[src/rtl/out_pkt_fifo.sv]
// out_pkt_fifo: packet-aware OUT FIFO between the SIE and the application.
// Bytes are written speculatively, committed on EOP, rolled back on error/NAK.
module out_pkt_fifo #(
  parameter int OUT_MAXPACKETSIZE = 64,
  parameter int DEPTH             = 128,
  parameter int DATA_W            = 8,
  parameter int NAK_MODE          = 0
) (
  input  logic                          clk_i,
  input  logic                          rst_i,
  input  logic                          clk_gate_i,
  input  logic [7:0]                    out_data_i,
  input  logic                          out_valid_i,
  input  logic                          out_err_i,
  input  logic                          out_ready_i,
  output logic                          out_nak_o,
  output logic                          out_full_o,
  output logic                          out_empty_o,
  output logic [$clog2(DEPTH+2)-1:0]    out_level_o,
  output logic [7:0]                    app_out_data_o,
  output logic                          app_out_last_o,
  output logic                          app_out_valid_o,
  input  logic                          app_out_ready_i
);

  localparam int PW = (DEPTH > 1) ? $clog2(DEPTH) : 1;
  localparam int CW = $clog2(DEPTH + 1);
  localparam int LW = $clog2(DEPTH + 2);
  localparam logic [CW-1:0] DEP_C = CW'(DEPTH);
  localparam logic [CW-1:0] MAX_C = CW'(OUT_MAXPACKETSIZE);

  if (DATA_W != 8) begin : g_bad_width
    $error("out_pkt_fifo: DATA_W must be 8");
  end

  logic [8:0]    mem [DEPTH];
  logic [PW-1:0] rd_ptr, cm_ptr, sp_ptr;
  logic [CW-1:0] cm_cnt, sp_cnt, un_cnt;
  logic [CW-1:0] cm_nxt, sp_nxt;
  logic          in_pkt, nak_q, full_q;
  logic [7:0]    dout_q;
  logic          last_q, vld_q;
  logic          ev, err_ev, eop_ev, dat_ev;
  logic          rollback, commit, nak_now;
  logic          wr, pop;

  function automatic logic [PW-1:0] inc(input logic [PW-1:0] p);
    return (p == PW'(DEPTH - 1)) ? '0 : p + 1'b1;
  endfunction

  function automatic logic [PW-1:0] dec(input logic [PW-1:0] p);
    return (p == '0) ? PW'(DEPTH - 1) : p - 1'b1;
  endfunction

  // Event decode, NAK decision and next counts (pop and SIE event net out)
  always_comb begin
    un_cnt   = sp_cnt - cm_cnt;
    ev       = clk_gate_i & out_ready_i;
    err_ev   = ev & out_err_i;
    eop_ev   = ev & ~out_err_i & ~out_valid_i;
    dat_ev   = ev & ~out_err_i & out_valid_i;
    nak_now  = nak_q | (sp_cnt == DEP_C)
             | ((NAK_MODE == 1) & ~in_pkt
                & ((DEP_C - sp_cnt) < MAX_C));
    rollback = err_ev | (eop_ev & nak_q);
    commit   = eop_ev & ~nak_q & (un_cnt != '0);
    wr       = dat_ev & ~nak_now;
    pop      = (cm_cnt != '0) & (~vld_q | app_out_ready_i);
    cm_nxt   = cm_cnt - CW'(pop) + (commit ? un_cnt : '0);
    sp_nxt   = sp_cnt - CW'(pop) + CW'(wr)
             - (rollback ? un_cnt : '0);
  end

  // Pointers, counts and packet status
  always_ff @(posedge clk_i) begin
    if (rst_i) begin
      rd_ptr <= '0;
      cm_ptr <= '0;
      sp_ptr <= '0;
      cm_cnt <= '0;
      sp_cnt <= '0;
      in_pkt <= 1'b0;
      nak_q  <= 1'b0;
      full_q <= 1'b0;
    end else begin
      cm_cnt <= cm_nxt;
      sp_cnt <= sp_nxt;
      full_q <= (sp_nxt == DEP_C);
      if (pop) rd_ptr <= inc(rd_ptr);
      if (wr) sp_ptr <= inc(sp_ptr);
      else if (rollback) sp_ptr <= cm_ptr;
      if (commit) cm_ptr <= sp_ptr;
      if (err_ev | eop_ev) begin
        in_pkt <= 1'b0;
        nak_q  <= 1'b0;
      end else if (dat_ev) begin
        if (nak_now) nak_q <= 1'b1;
        else in_pkt <= 1'b1;
      end
    end
  end

  // Storage: write data with last=0, tag final byte on commit
  always_ff @(posedge clk_i) begin
    if (wr) mem[sp_ptr] <= {1'b0, out_data_i};
    if (commit) mem[dec(sp_ptr)][8] <= 1'b1;
  end

  // Output register: refill from committed data, clear when drained
  always_ff @(posedge clk_i) begin
    if (rst_i) begin
      vld_q  <= 1'b0;
      dout_q <= '0;
      last_q <= 1'b0;
    end else if (pop) begin
      vld_q            <= 1'b1;
      {last_q, dout_q} <= mem[rd_ptr];
    end else if (vld_q & app_out_ready_i) begin
      vld_q  <= 1'b0;
      dout_q <= '0;
      last_q <= 1'b0;
    end
  end

  assign out_nak_o       = nak_q;
  assign out_full_o      = full_q;
  assign out_empty_o     = (cm_cnt == '0) & ~vld_q;
  assign out_level_o     = LW'(cm_cnt) + LW'(vld_q);
  assign app_out_data_o  = dout_q;
  assign app_out_last_o  = last_q;
  assign app_out_valid_o = vld_q;

endmodule
[config.mk]
export PLATFORM = ihp-sg13g2
export DESIGN_NAME = out_pkt_fifo
export DESIGN_NICKNAME = d
export VERILOG_FILES = /design/src/rtl/out_pkt_fifo.sv
export SDC_FILE = /design/constraint.sdc
export NUM_CORES = 1
export LEC_CHECK = 0
export BUFFER_PORTS_ARGS = -buffer_cell sg13g2_buf_2
export CORE_MARGIN = 35
export CORE_UTILIZATION = 25
export CTS_CLUSTER_SIZE = 4
export DETAILED_ROUTE_END_ITERATION = 8
export SLEW_MARGIN = 15
export SYNTH_ARGS = -nofsm -noshare
export SYNTH_HDL_FRONTEND = slang
export SYNTH_SLANG_ARGS = --single-unit
[constraint.sdc]
create_clock -name clk_i -period 3.4 [get_ports clk_i]
set_clock_uncertainty 0.15 [all_clocks]
set_input_delay 0.17 -clock clk_i [delete_from_list [all_inputs] [get_ports clk_i]]
set_output_delay 0.17 -clock clk_i [all_outputs]
set_load 0.02 [all_outputs]
* Word-level counts from Yosys, hierarchy flattened
Memories as Yosys holds them, arrays and structs flattened. A register that Yosys moved wholly into a read port is not among the register bits.
Index checks and enable logic that the tools add are counted.
** Cells by class
- Add/sub/neg operators :: 10
- Equality and inequality tests :: 4
- Muxes and demuxes :: 21
- Bitwise gates (word level) :: 21
- Reductions and logical operators :: 9
** Operators by type and width (count)
- 7-bit two-way mux :: 8
- 8-bit two-way mux :: 4
- 8-bit by 1-bit adder with 8-bit output :: 2
- 8-bit == test (second input constant) :: 2
- 8-bit nonzero test :: 2
- 8-bit by 1-bit subtractor with 8-bit output :: 2
- 8-bit subtractor :: 2
- 7-bit by 1-bit adder with 7-bit output (second input constant) :: 2
- 7-bit == test (second input constant) :: 2
- 1-bit bitwise AND :: 12
- 9-bit two-way mux :: 1
- 9-bit OR reduction :: 1
- 8-bit adder :: 1
- 8-bit logical NOT :: 1
- 7-bit logical NOT :: 1
- 1-bit two-way mux :: 7
- 7-bit by 1-bit subtractor with 7-bit output (second input constant) :: 1
- 1-bit NOT :: 5
- 1-bit OR :: 4
- 2-bit nonzero test :: 2
- 2-bit two-way mux :: 1
- 2-bit AND reduction :: 1
- 2-bit OR reduction :: 1
** Storage, ports and cells
- Register bits after elaboration :: 49
- Memory bits (writable) :: 1152
- Bits of input ports :: 15
- Output and inout bits :: 21
- Word-level logic and storage cells :: 76
- Memories :: 1
** Memory list
- mem :: depth 128, width 9, rd ports 1, clocked after Yosys merged registers in 1, write ports 1, RTL line 36 : logic [8:0] mem [DEPTH];

* Longest topological paths before layout
Gate-level depths: netlist of the first run.
- Depth in word-level cells :: 9
- Gate-level depth with buffers :: 22
- Gate-level depth less buffers :: 11

* Worst setup path before layout of the first run
OpenSTA, ideal clock, no wires.
- Kind :: register to register
- From :: reg cm_cnt[0]
- To :: mem mem[91][0]
- Setup time :: 0.118 ns
- Data arrival time :: 2.241 ns
- Required time :: 3.132 ns
- Slack :: 0.891 ns
- Stages on the path, launching flop included :: 21
- Buffers on the path :: 9
- Clock period less this slack :: 2.509 ns
- Cell sequence :: dfrbpq_1 > buf_8 > nor2b_2 > a221oi_1 > buf_8 > a21o_2 > buf_4 > nand4_1 > nand2_2 > buf_8 > and3_2 > a21o_2 > buf_8 > buf_8 > nand4_1 > a21o_1 > buf_4 > buf_8 > or2_1 > buf_8 > mux2_1
** On the way
- Longest elaborated chain between the ends :: 7
- Elaborated cells on any way between the ends :: 8
- Those cells by class :: add/sub (1); mux (4); bitwise (1); reduce/logical (2)
** Ends and longest elaborated chain
- from (decl) :: RTL line 38 : logic [CW-1:0] cm_cnt, sp_cnt, un_cnt;
- from (signal assigned) :: RTL line 86 : cm_cnt <= cm_nxt;
- 8-bit subtractor (*) :: RTL line 57 : un_cnt = sp_cnt - cm_cnt;
- 8-bit nonzero test (*) :: RTL line 66 : commit = eop_ev & ~nak_q & (un_cnt != '0);
- 1-bit bitwise AND (*) :: RTL line 66
- 1-bit two-way mux (*) :: RTL line 106 : if (commit) mem[dec(sp_ptr)][8] <= 1'b1;
- 1-bit two-way mux (not written as such) (*) :: RTL line 106
- 9-bit OR reduction (no source line) (*)
- 7-bit two-way mux (no source line) / 2-bit two-way mux (equally long branches)
- to (decl) :: RTL line 36
Every way passes the cells marked *; elsewhere a longest branch is shown, timed or not.

* Worst setup path after layout of the first run
- From :: reg cm_cnt[1]
- To :: mem mem[43][2]
The elaborated chain is that of the path after synthesis.

==> flow_summary.toml, run 1 <==
[global_routing]
grt_pass1_vias = 40231
grt_pass1_wl_um = 325000
grt-ovfl-total = 0
grt.total_usage_pct = 5.24
antenna_found_initial = 0
grt_max_degree = 17

[sta]
period_share_pct = 94.1
final-setup-viol-count = 0
finalCriticalPeriod_ns = 3.20
rsz0062_at_grt = "no"
final_hold_viol_count = 0
setup_tns_ns = 0
drv_slew = 0
fanout_violations = 1
tightest_slew_ns = 0.629
fmax_mhz = 312
slew_headroom_pct = 74.9

[synth]
yosysSeqAreaShare_pct = 54.7
syn_avg_cell_area_um2 = 24.9
ys_warn_count = 1
synthTopCellsByArea = "dfrbpq_1 55%, mux2_1 14%, mux4_1 13%, o21ai_1 4.0%, buf_8 2.1%"
yosysMostFrequentCell = "dfrbpq_1"
synth_top_area_cell = "dfrbpq_1"
yosysTopAreaCellShare_pct = 54.7
synth_flop_cell = "dfrbpq_1"
synthDistinctLibCells = 42
syn_area_um2 = 108000
ys_ff_latch = 1208
yosys-top-cells-count = "1208 x dfrbpq_1, 854 x mux2_1, 472 x o21ai_1"
syn_inst = 4350

[run_status]
status = "complete, but fails checks"
violations = "fanout limit"

[worst_setup_path]
worstSetupStartpoint = "cm_cnt[1]$_SDFF_PP0_"
r2r_setup_slack_ns = 0.20
cp.arrival_ns = 3.38
endpoint_kind = "register"
timing.rr.end = "mem[43][2]$_DFFE_PP_"
rr_worst_depth = 15
crit_fanout = 8
required_ns = 3.58
crit_end = "mem[43][2]$_DFFE_PP_"
r2r-start = "cm_cnt[1]$_SDFF_PP0_"
critPathLaunchType = "register"
critPathKind = "register to register"

[floorplan]
die_height_um = 728
die_w_um = 728
ios = 36
die-area_um2 = 530000
start_util_pct = 25.1
taps = 0
fp-row-count = 173
core_area_um2 = 430000

[cts]
clk_latency_ns = 0.44
cts_tree = "built"
numCtsBuffers = 383
clockBufferDepth = 4
root_buffer = "buf_16"
cts_sinks = 1208
cts_max_level = 6
clkTransAtPathRegs_ns = 0.02

[cells_and_area]
n_fill_cell = 26764
insertedDiodeCount = 0
drive_gt1_share_pct = 11.8
area_growth_syn_to_layout_pct = 24.2
nNetsFinal = 6082
fin_cells = 6083

[flow_run]
cap_violations = 0

[placement]
dp_hpwl_um = 164000
gp_congestion = 0.465
portBuffers = 35
place_inst = 5657

[power_and_ir_drop]
p_per_area_nw_per_um2 = 363
vdd_drop_max_v = 0.00848
p_leak_uw = 19.5

[drt]
wl_um = 222000
vias = 38052
wl_per_cell_um = 36.5
dr.pass1.iters = 5
drc_errors = 0
drt.antenna.violating_nets = 0
viasPerCell = 6.26
drt_iter0_drc = 1858

[worst_hold_path]
worstHoldPathCells = 3
hp-class = "input port to register"
[power breakdown]
part	internal [uW]	switching, uW
Clock	17100	6090
Combinational	3150	2690
Sequential	19600	152
[worst min path at each step]
stage,endpoint,slack [ns],start
final,mem[78][3]$_DFFE_PP_,0.06,out_data_i[3]
after global routing,mem[78][3]$_DFFE_PP_,0.03,out_data_i[3]
after CTS,mem[70][5]$_DFFE_PP_,0.004,out_data_i[5]
after detailed placement,mem[100][5]$_DFFE_PP_,0.13,mem[100][5]$_DFFE_PP_
after global placement,mem[5][7]$_DFFE_PP_,0.12,mem[5][7]$_DFFE_PP_
after floorplan,mem[100][0]$_DFFE_PP_,0.11,mem[100][0]$_DFFE_PP_
[layer usage]
metal   up-vias  GRT usage, %  wire length, um
Metal1    19367             -                -
Metal2    17995          12.3           115000
Metal3      686          8.86           102000
Metal4        4        0.0830             4450
Metal5        -             0               55
[kinds of logic after synthesis]
family | count (synthesis) | synth area share, %
AO/OA/AOI/OAI | 588 | 5.14
other | 1 | 0.00671
AND/OR/NAND/NOR | 681 | 5.42
flip-flops | 1208 | 54.7
XOR/XNOR | 56 | 0.752
multiplexers | 1227 | 27.5
buffers and inverters | 589 | 6.48
[placed cells by master (no fill, tap or decap), drive strengths merged]
cell and instances:
nor2 154, nand4 43, and3 9, or2 41
nand3 34, xnor2 44, nand3b 6, or3 7
inv 25, nor4 11, and4 4, a21o 19
nand2b 18, or4 2, dlygate4sd3 9, nor2b 16
a22oi 26, xor2 12, o21ai 472, a21oi 57
tiehi 1208, nand2 287, a221oi 14, and2 28
dfrbpq 1208, mux2 854, buf 1081, nor3 21
mux4 373
[cell type report]
class	instances	area [um^2]	share of cell area, %
Sequential cell	1208	59200	44.1
Multi-Input combinational cell	2552	41900	31.2
Clock buffer	401	18200	13.5
Tie cell	1208	8770	6.53
Timing Repair Buffer	689	6100	4.54
Inverter	25	140	0.104
[critical path, stage by stage (launching register included)]
cell and delay [ns]:
dfrbpq_1 0.17, buf_1 0.15, nor2b_1 0.17, a221oi_1 0.06, buf_2 0.14, o21ai_1 0.23, a22oi_1 0.14, nor2b_2 0.09
nand3_1 0.19, a21o_2 0.22, buf_1 0.15, nand4_1 0.08, a21o_1 0.28, buf_1 0.26, or2_1 0.36, mux2_1 0.24
[metrics by stage]
stage	cell area [um^2]	power, uW	worst slack [ns]	utilization [%]	hold slack, ns
after global placement	116000	25600	0.113	26.9	0.121
final	134000	48800	0.199	31.2	0.0596
after floorplan	117000	24600	0.891	-	0.112
after detailed placement	116000	25700	0.117	26.9	0.126
after global routing	134000	49900	0.000396	31.2	0.0259
after CTS	134000	48800	0.0929	31.2	0.00430
[sequential cells by signal, indices dropped and copies added (netlist names), 7 cells and up, named ones only]
signal,flops
app_out_data_o,8
cm_cnt,8
cm_ptr,7
mem,1152
rd_ptr,7
sp_cnt,8
sp_ptr,7
[timing repair]
action	in CTS	in global routing
hold buffers	9	0
setup endpoints to repair	0	601
endpoints found under the hold margin	20	0
resized for setup	0	4
setup buffers	0	16
Note: power is estimated with default switching activity, not from simulation.
==> run 2, diff against run 1 <==
--- a/config.mk
+++ b/config.mk
@@ -12,2 +12,3 @@
 export DETAILED_ROUTE_END_ITERATION = 8
+export MAX_ROUTING_LAYER = Metal4
 export SLEW_MARGIN = 15
==> constraint.sdc (replaced) <==
create_clock -name clk_i -period 3.4 [get_ports clk_i]
set_clock_uncertainty 0.15 [all_clocks]
set_input_delay 0.34 -clock clk_i [delete_from_list [all_inputs] [get_ports clk_i]]
set_output_delay 0.34 -clock clk_i [all_outputs]
set_load 0.02 [all_outputs]
==> flow_summary.toml, run 2 (same netlist as run 1, synthesis figures left out) <==
[drt]
vias = 37846
drt.antenna.violating_nets = 0
dr.pass1.iters = 5
wl_um = 223000
viasPerCell = 6.23
drc_errors = 0
wl_per_cell_um = 36.7
drt_iter0_drc = 1930

[sta]
setup_tns_ns = 0
fmax_mhz = 313
hold_ws_ns = 0.127
rsz0062_at_grt = "no"
drv_slew = 0
tightest_slew_ns = 0.659
slew_headroom_pct = 73.7
fanout_violations = 1
final-setup-viol-count = 0
final_hold_viol_count = 0
finalCriticalPeriod_ns = 3.19
period_share_pct = 93.9

[placement]
portBuffers = 35
gp_congestion = 0.570
dp_hpwl_um = 163000
placed_cell_area_um2 = 116000

[cells_and_area]
drive_gt1_share_pct = 11.7
nNetsFinal = 6078
regMostFlops = "mem"
final_cell_mix = "1208 x dfrbpq_1, 1208 x tiehi, 854 x mux2_1, 472 x o21ai_1, 444 x buf_1"
insertedDiodeCount = 0
fin_area_um2 = 134000
largest_reg_flops = 1152
n_fill_cell = 26667
area_growth_syn_to_layout_pct = 24.2

[global_routing]
grt_pass1_wl_um = 328000
grt-ovfl-total = 0
antenna_found_initial = 0
grt.total_usage_pct = 7.26
grt_max_degree = 17
grt_pass1_vias = 40714

[worst_setup_path]
crit_slowest_cell = "and2_2"
critPathBufInv = 8
critPathLaunchType = "register"
crit_family = "buffers and inverters"
endpoint_kind = "register"
max_stage_delay_ns = 0.24
cp.arrival_ns = 3.36
cp_cell_sequence = "buf_1 > nor2b_1 > a221oi_1 > buf_2 > o21ai_1 > buf_2 > nand4_1 > a21o_2 > nand3_1 > a21o_2 > buf_1 > buf_1 > and2_2 > buf_8 > buf_1 > buf_1 > mux2_1"
critPathKind = "register to register"
crit_top_cell = "buf_1"
required_ns = 3.57
crit_fanout = 8

[flow_run]
cap_violations = 0

[power_and_ir_drop]
power.switching_uw = 8940
vdd_drop_max_v = 0.00586
power_uw = 48800
p_seq_share_pct = 40.5
p_int_uw = 39800
p_per_area_nw_per_um2 = 363
p_leak_uw = 19.5
p_sw_share_pct = 18.3
combPwrFrac_pct = 12.0
clkPwrFrac_pct = 47.5

[floorplan]
die_w_um = 728
ios = 36
die-area_um2 = 530000
taps = 0
core_area_um2 = 430000
start_util_pct = 25.1
die_height_um = 728
fp-row-count = 173

[cts]
clkTransAtPathRegs_ns = 0.02
clockBufferDepth = 4
cts_tree = "built"
cts_sinks = 1208
cts_max_level = 6
clk_latency_ns = 0.44
root_buffer = "buf_16"
numCtsBuffers = 383

[worst_hold_path]
hp-class = "input port to register"

[run_status]
violations = "fanout limit"
status = "complete, but fails checks"
[run 2: power by group through the flow]
stage	clock network, uW	registers [uW]	logic, uW
after floorplan	0	19800	4790
after global placement	0	19900	5740
after detailed placement	0	19900	5770
after CTS	23300	19800	5790
after global routing	23900	19800	6200
final	23200	19800	5830
[run 2: layout make-up]
cell class / count / area, um^2 / area share (%)
Multi-Input combinational cell: 2552 / 41900 / 31.2
Timing Repair Buffer: 685 / 6120 / 4.55
Sequential cell: 1208 / 59200 / 44.1
Tie cell: 1208 / 8770 / 6.53
Inverter: 25 / 140 / 0.104
Clock buffer: 401 / 18200 / 13.5
[run 2: metrics by stage]
stage | setup slack [ns] | util (%) | cells
6_report | 0.207 | 31.2 | 6079
5_1_grt | 0.0139 | 31.2 | 6079
4_1_cts | 0.0318 | 31.2 | 6075
3_5_place_dp | 0.0383 | 27.0 | 5668
3_3_place_gp | 0.109 | 27.0 | 5667
2_1_floorplan | 0.891 | - | 5557
[run 2: path summary, 6_finish.rpt]
check,startpoint,end,slack (ns),depth (start not counted)
max,cm_cnt[1]$_SDFF_PP0_,mem[126][5]$_DFFE_PP_,0.21,17
min,out_data_i[1],mem[4][1]$_DFFE_PP_,0.13,3
max reg2reg,cm_cnt[1]$_SDFF_PP0_,mem[126][5]$_DFFE_PP_,0.21,17
min reg2reg,mem[102][8]$_DFFE_PP_,mem[102][8]$_DFFE_PP_,0.13,2
[run 2: metal layers]
layer	vias up	GRT usage (%)	wire [um]	share of wire [%]
Metal1	19346	-	-	-
Metal2	17874	12.4	116000	52
Metal3	626	8.93	102000	46
Metal4	0	0.0640	4090	1.8
Metal5	-	-	0	0
[run 2: worst reg2reg max path, delay by kind of cell (launching register included)]
kind | cells | stage delay (ns)
AND/OR/NAND/NOR | 4 | 0.62
flip-flops | 1 | 0.18
AO/OA/AOI/OAI | 4 | 0.56
multiplexers | 1 | 0.14
buffers and inverters | 8 | 1.41
[run 2: timing repair]
item,in CTS,in global routing
resized for setup,0,1
hold buffers,6,0
setup buffers,0,4
endpoints found under the setup margin,0,618
endpoints found under the hold margin,7,0
==> run 3, diff against run 2 <==
SETUP_SLACK_MARGIN = 0.3   (was unset)
==> flow_summary.toml, run 3 (same netlist as run 1, synthesis figures left out) <==
[run_status]
status = "complete, but fails checks"
violations = "fanout limit"

[cts]
numCtsBuffers = 383
clockBufferDepth = 4
cts_tree = "built"
clkTransAtPathRegs_ns = 0.02
clk_latency_ns = 0.44
cts_sinks = 1208
root_buffer = "buf_16"
cts_max_level = 6

[cells_and_area]
final_cell_mix = "1208 x dfrbpq_1, 1208 x tiehi, 854 x mux2_1, 472 x o21ai_1, 442 x buf_1"
largest_reg_flops = 1152
regMostFlops = "mem"
nNetsFinal = 6154
area_growth_syn_to_layout_pct = 25.6
utilization_pct = 31.6
drive_gt1_share_pct = 13.2
fin_area_um2 = 136000

[floorplan]
ios = 36
taps = 0
fp-row-count = 173
die_w_um = 728
core_area_um2 = 430000
start_util_pct = 25.1
die_height_um = 728
die-area_um2 = 530000

[worst_setup_path]
timing.rr.end = "mem[75][2]$_DFFE_PP_"
crit_fanout = 8
endpoint_kind = "register"
max_stage_delay_ns = 0.30
r2r-start = "cm_cnt[0]$_SDFF_PP0_"
critPathLaunchType = "register"
r2r_setup_slack_ns = 0.43
cp_cell_sequence = "nor2b_2 > a221oi_1 > buf_2 > buf_1 > o21ai_1 > nor3_2 > a21o_2 > nand3_1 > a21o_2 > buf_1 > nor4_2 > o21ai_1 > buf_4 > buf_2 > or2_1 > mux2_1"
crit_slowest_cell = "or2_1"
required_ns = 3.57
rr_worst_depth = 16
cp.arrival_ns = 3.14
critPathKind = "register to register"

[worst_hold_path]
worstHoldStart = "out_data_i[7]"
hold_path_end = "mem[5][7]$_DFFE_PP_"
hp-class = "input port to register"
worstHoldPathCells = 3

[drt]
drc_errors = 0
vias = 38148
dr.pass1.iters = 4
drt.antenna.violating_nets = 0
wl_um = 224000
viasPerCell = 6.20
wl_per_cell_um = 36.4
drt_iter0_drc = 2054

[power_and_ir_drop]
p_leak_uw = 19.5
vdd_drop_max_v = 0.00586
power_uw = 48800
p_per_area_nw_per_um2 = 360

[sta]
fmax_mhz = 336
slew_headroom_pct = 77.2
period_share_pct = 87.4
finalCriticalPeriod_ns = 2.97
final_hold_viol_count = 0
final-setup-viol-count = 0
drv_slew = 0
fanout_violations = 1
tightest_slew_ns = 0.571
rsz0062_at_grt = "yes"
setup_tns_ns = 0

[placement]
dp_hpwl_um = 163000
portBuffers = 35
placed_cell_area_um2 = 116000
gp_congestion = 0.570

[flow_run]
cap_violations = 0

[global_routing]
grt-ovfl-total = 0
grt_pass1_wl_um = 329000
grt_max_degree = 17
antenna_found_initial = 0
grt.total_usage_pct = 7.27
grt_pass1_vias = 40780
run 3: cell count changes in the layout (fill, tap and decap cells not counted), sizes merged:
| cell | before | now |
|---|---|---|
| buf | 1080 | 1156 |
| antennanp | 0 | 1 |
run 3: worst max-delay path, delay by kind of cell, from the launching register on:
kind / cells / cell delay, ns
and+or+nand+nor: 5 / 0.89
AOI/OAI and AO/OA: 5 / 0.75
DFF: 1 / 0.24
buffers and inverters: 5 / 0.61
muxes: 1 / 0.20
run 3: repair_timing:
action / 4_1_cts / 5_1_grt
setup buffers: 22 / 58
resized for setup: 7 / 55
pin swaps: 19 / 39
hold buffers: 6 / 0
setup endpoints to repair: 839 / 1104
endpoints found under the hold margin: 7 / 0
run 3: final cells by class:
class / instances / area (um^2)
diodes: 1 / 5.44
flip-flops and latches: 1208 / 59200
clock buffers: 401 / 18200
tie cells: 1208 / 8770
inverters: 25 / 140
repair buffers: 761 / 7500
multi-input cells: 2552 / 42000
fillers: 26585 / 294000
run 3: how the worst max path moves through the flow:
| stage | startpoint | endpoint | slack [ns] | cells after the start |
|---|---|---|---|---|
| 2_1_floorplan | cm_cnt[0]$_SDFF_PP0_ | mem[91][0]$_DFFE_PP_ | 0.89 | 20 |
| 3_3_place_gp | cm_cnt[0]$_SDFF_PP0_ | mem[45][0]$_DFFE_PP_ | 0.11 | 13 |
| 3_5_place_dp | cm_cnt[0]$_SDFF_PP0_ | mem[120][5]$_DFFE_PP_ | 0.04 | 14 |
| 4_1_cts | cm_cnt[1]$_SDFF_PP0_ | mem[39][6]$_DFFE_PP_ | 0.30 | 15 |
| 5_1_grt | cm_cnt[1]$_SDFF_PP0_ | mem[27][0]$_DFFE_PP_ | 0.27 | 17 |
| 6_report | cm_cnt[0]$_SDFF_PP0_ | mem[75][2]$_DFFE_PP_ | 0.43 | 16 |
run 3: routing by layer:
| metal | track usage (%) | wire [um] |
|---|---|---|
| Metal5 | - | 0 |
| Metal4 | 0.0739 | 4650 |
| Metal3 | 8.93 | 102000 |
| Metal2 | 12.4 | 117000 |
run 3: where the power goes:
part / internal (uW) / switching [uW] / total, uW
Sequential: 19600 / 173 / 19800
Clock: 17100 / 6090 / 23200
Combinational: 3190 / 2680 / 5870
run 3: metrics by stage:
step	setup slack, ns	instances	hold slack [ns]
after detailed placement	0.0383	5668	0.126
after floorplan	0.891	5557	0.112
after global routing	0.272	6155	0.0926
final	0.427	6156	0.115
after CTS	0.301	6097	0.0858
after global placement	0.109	5667	0.121
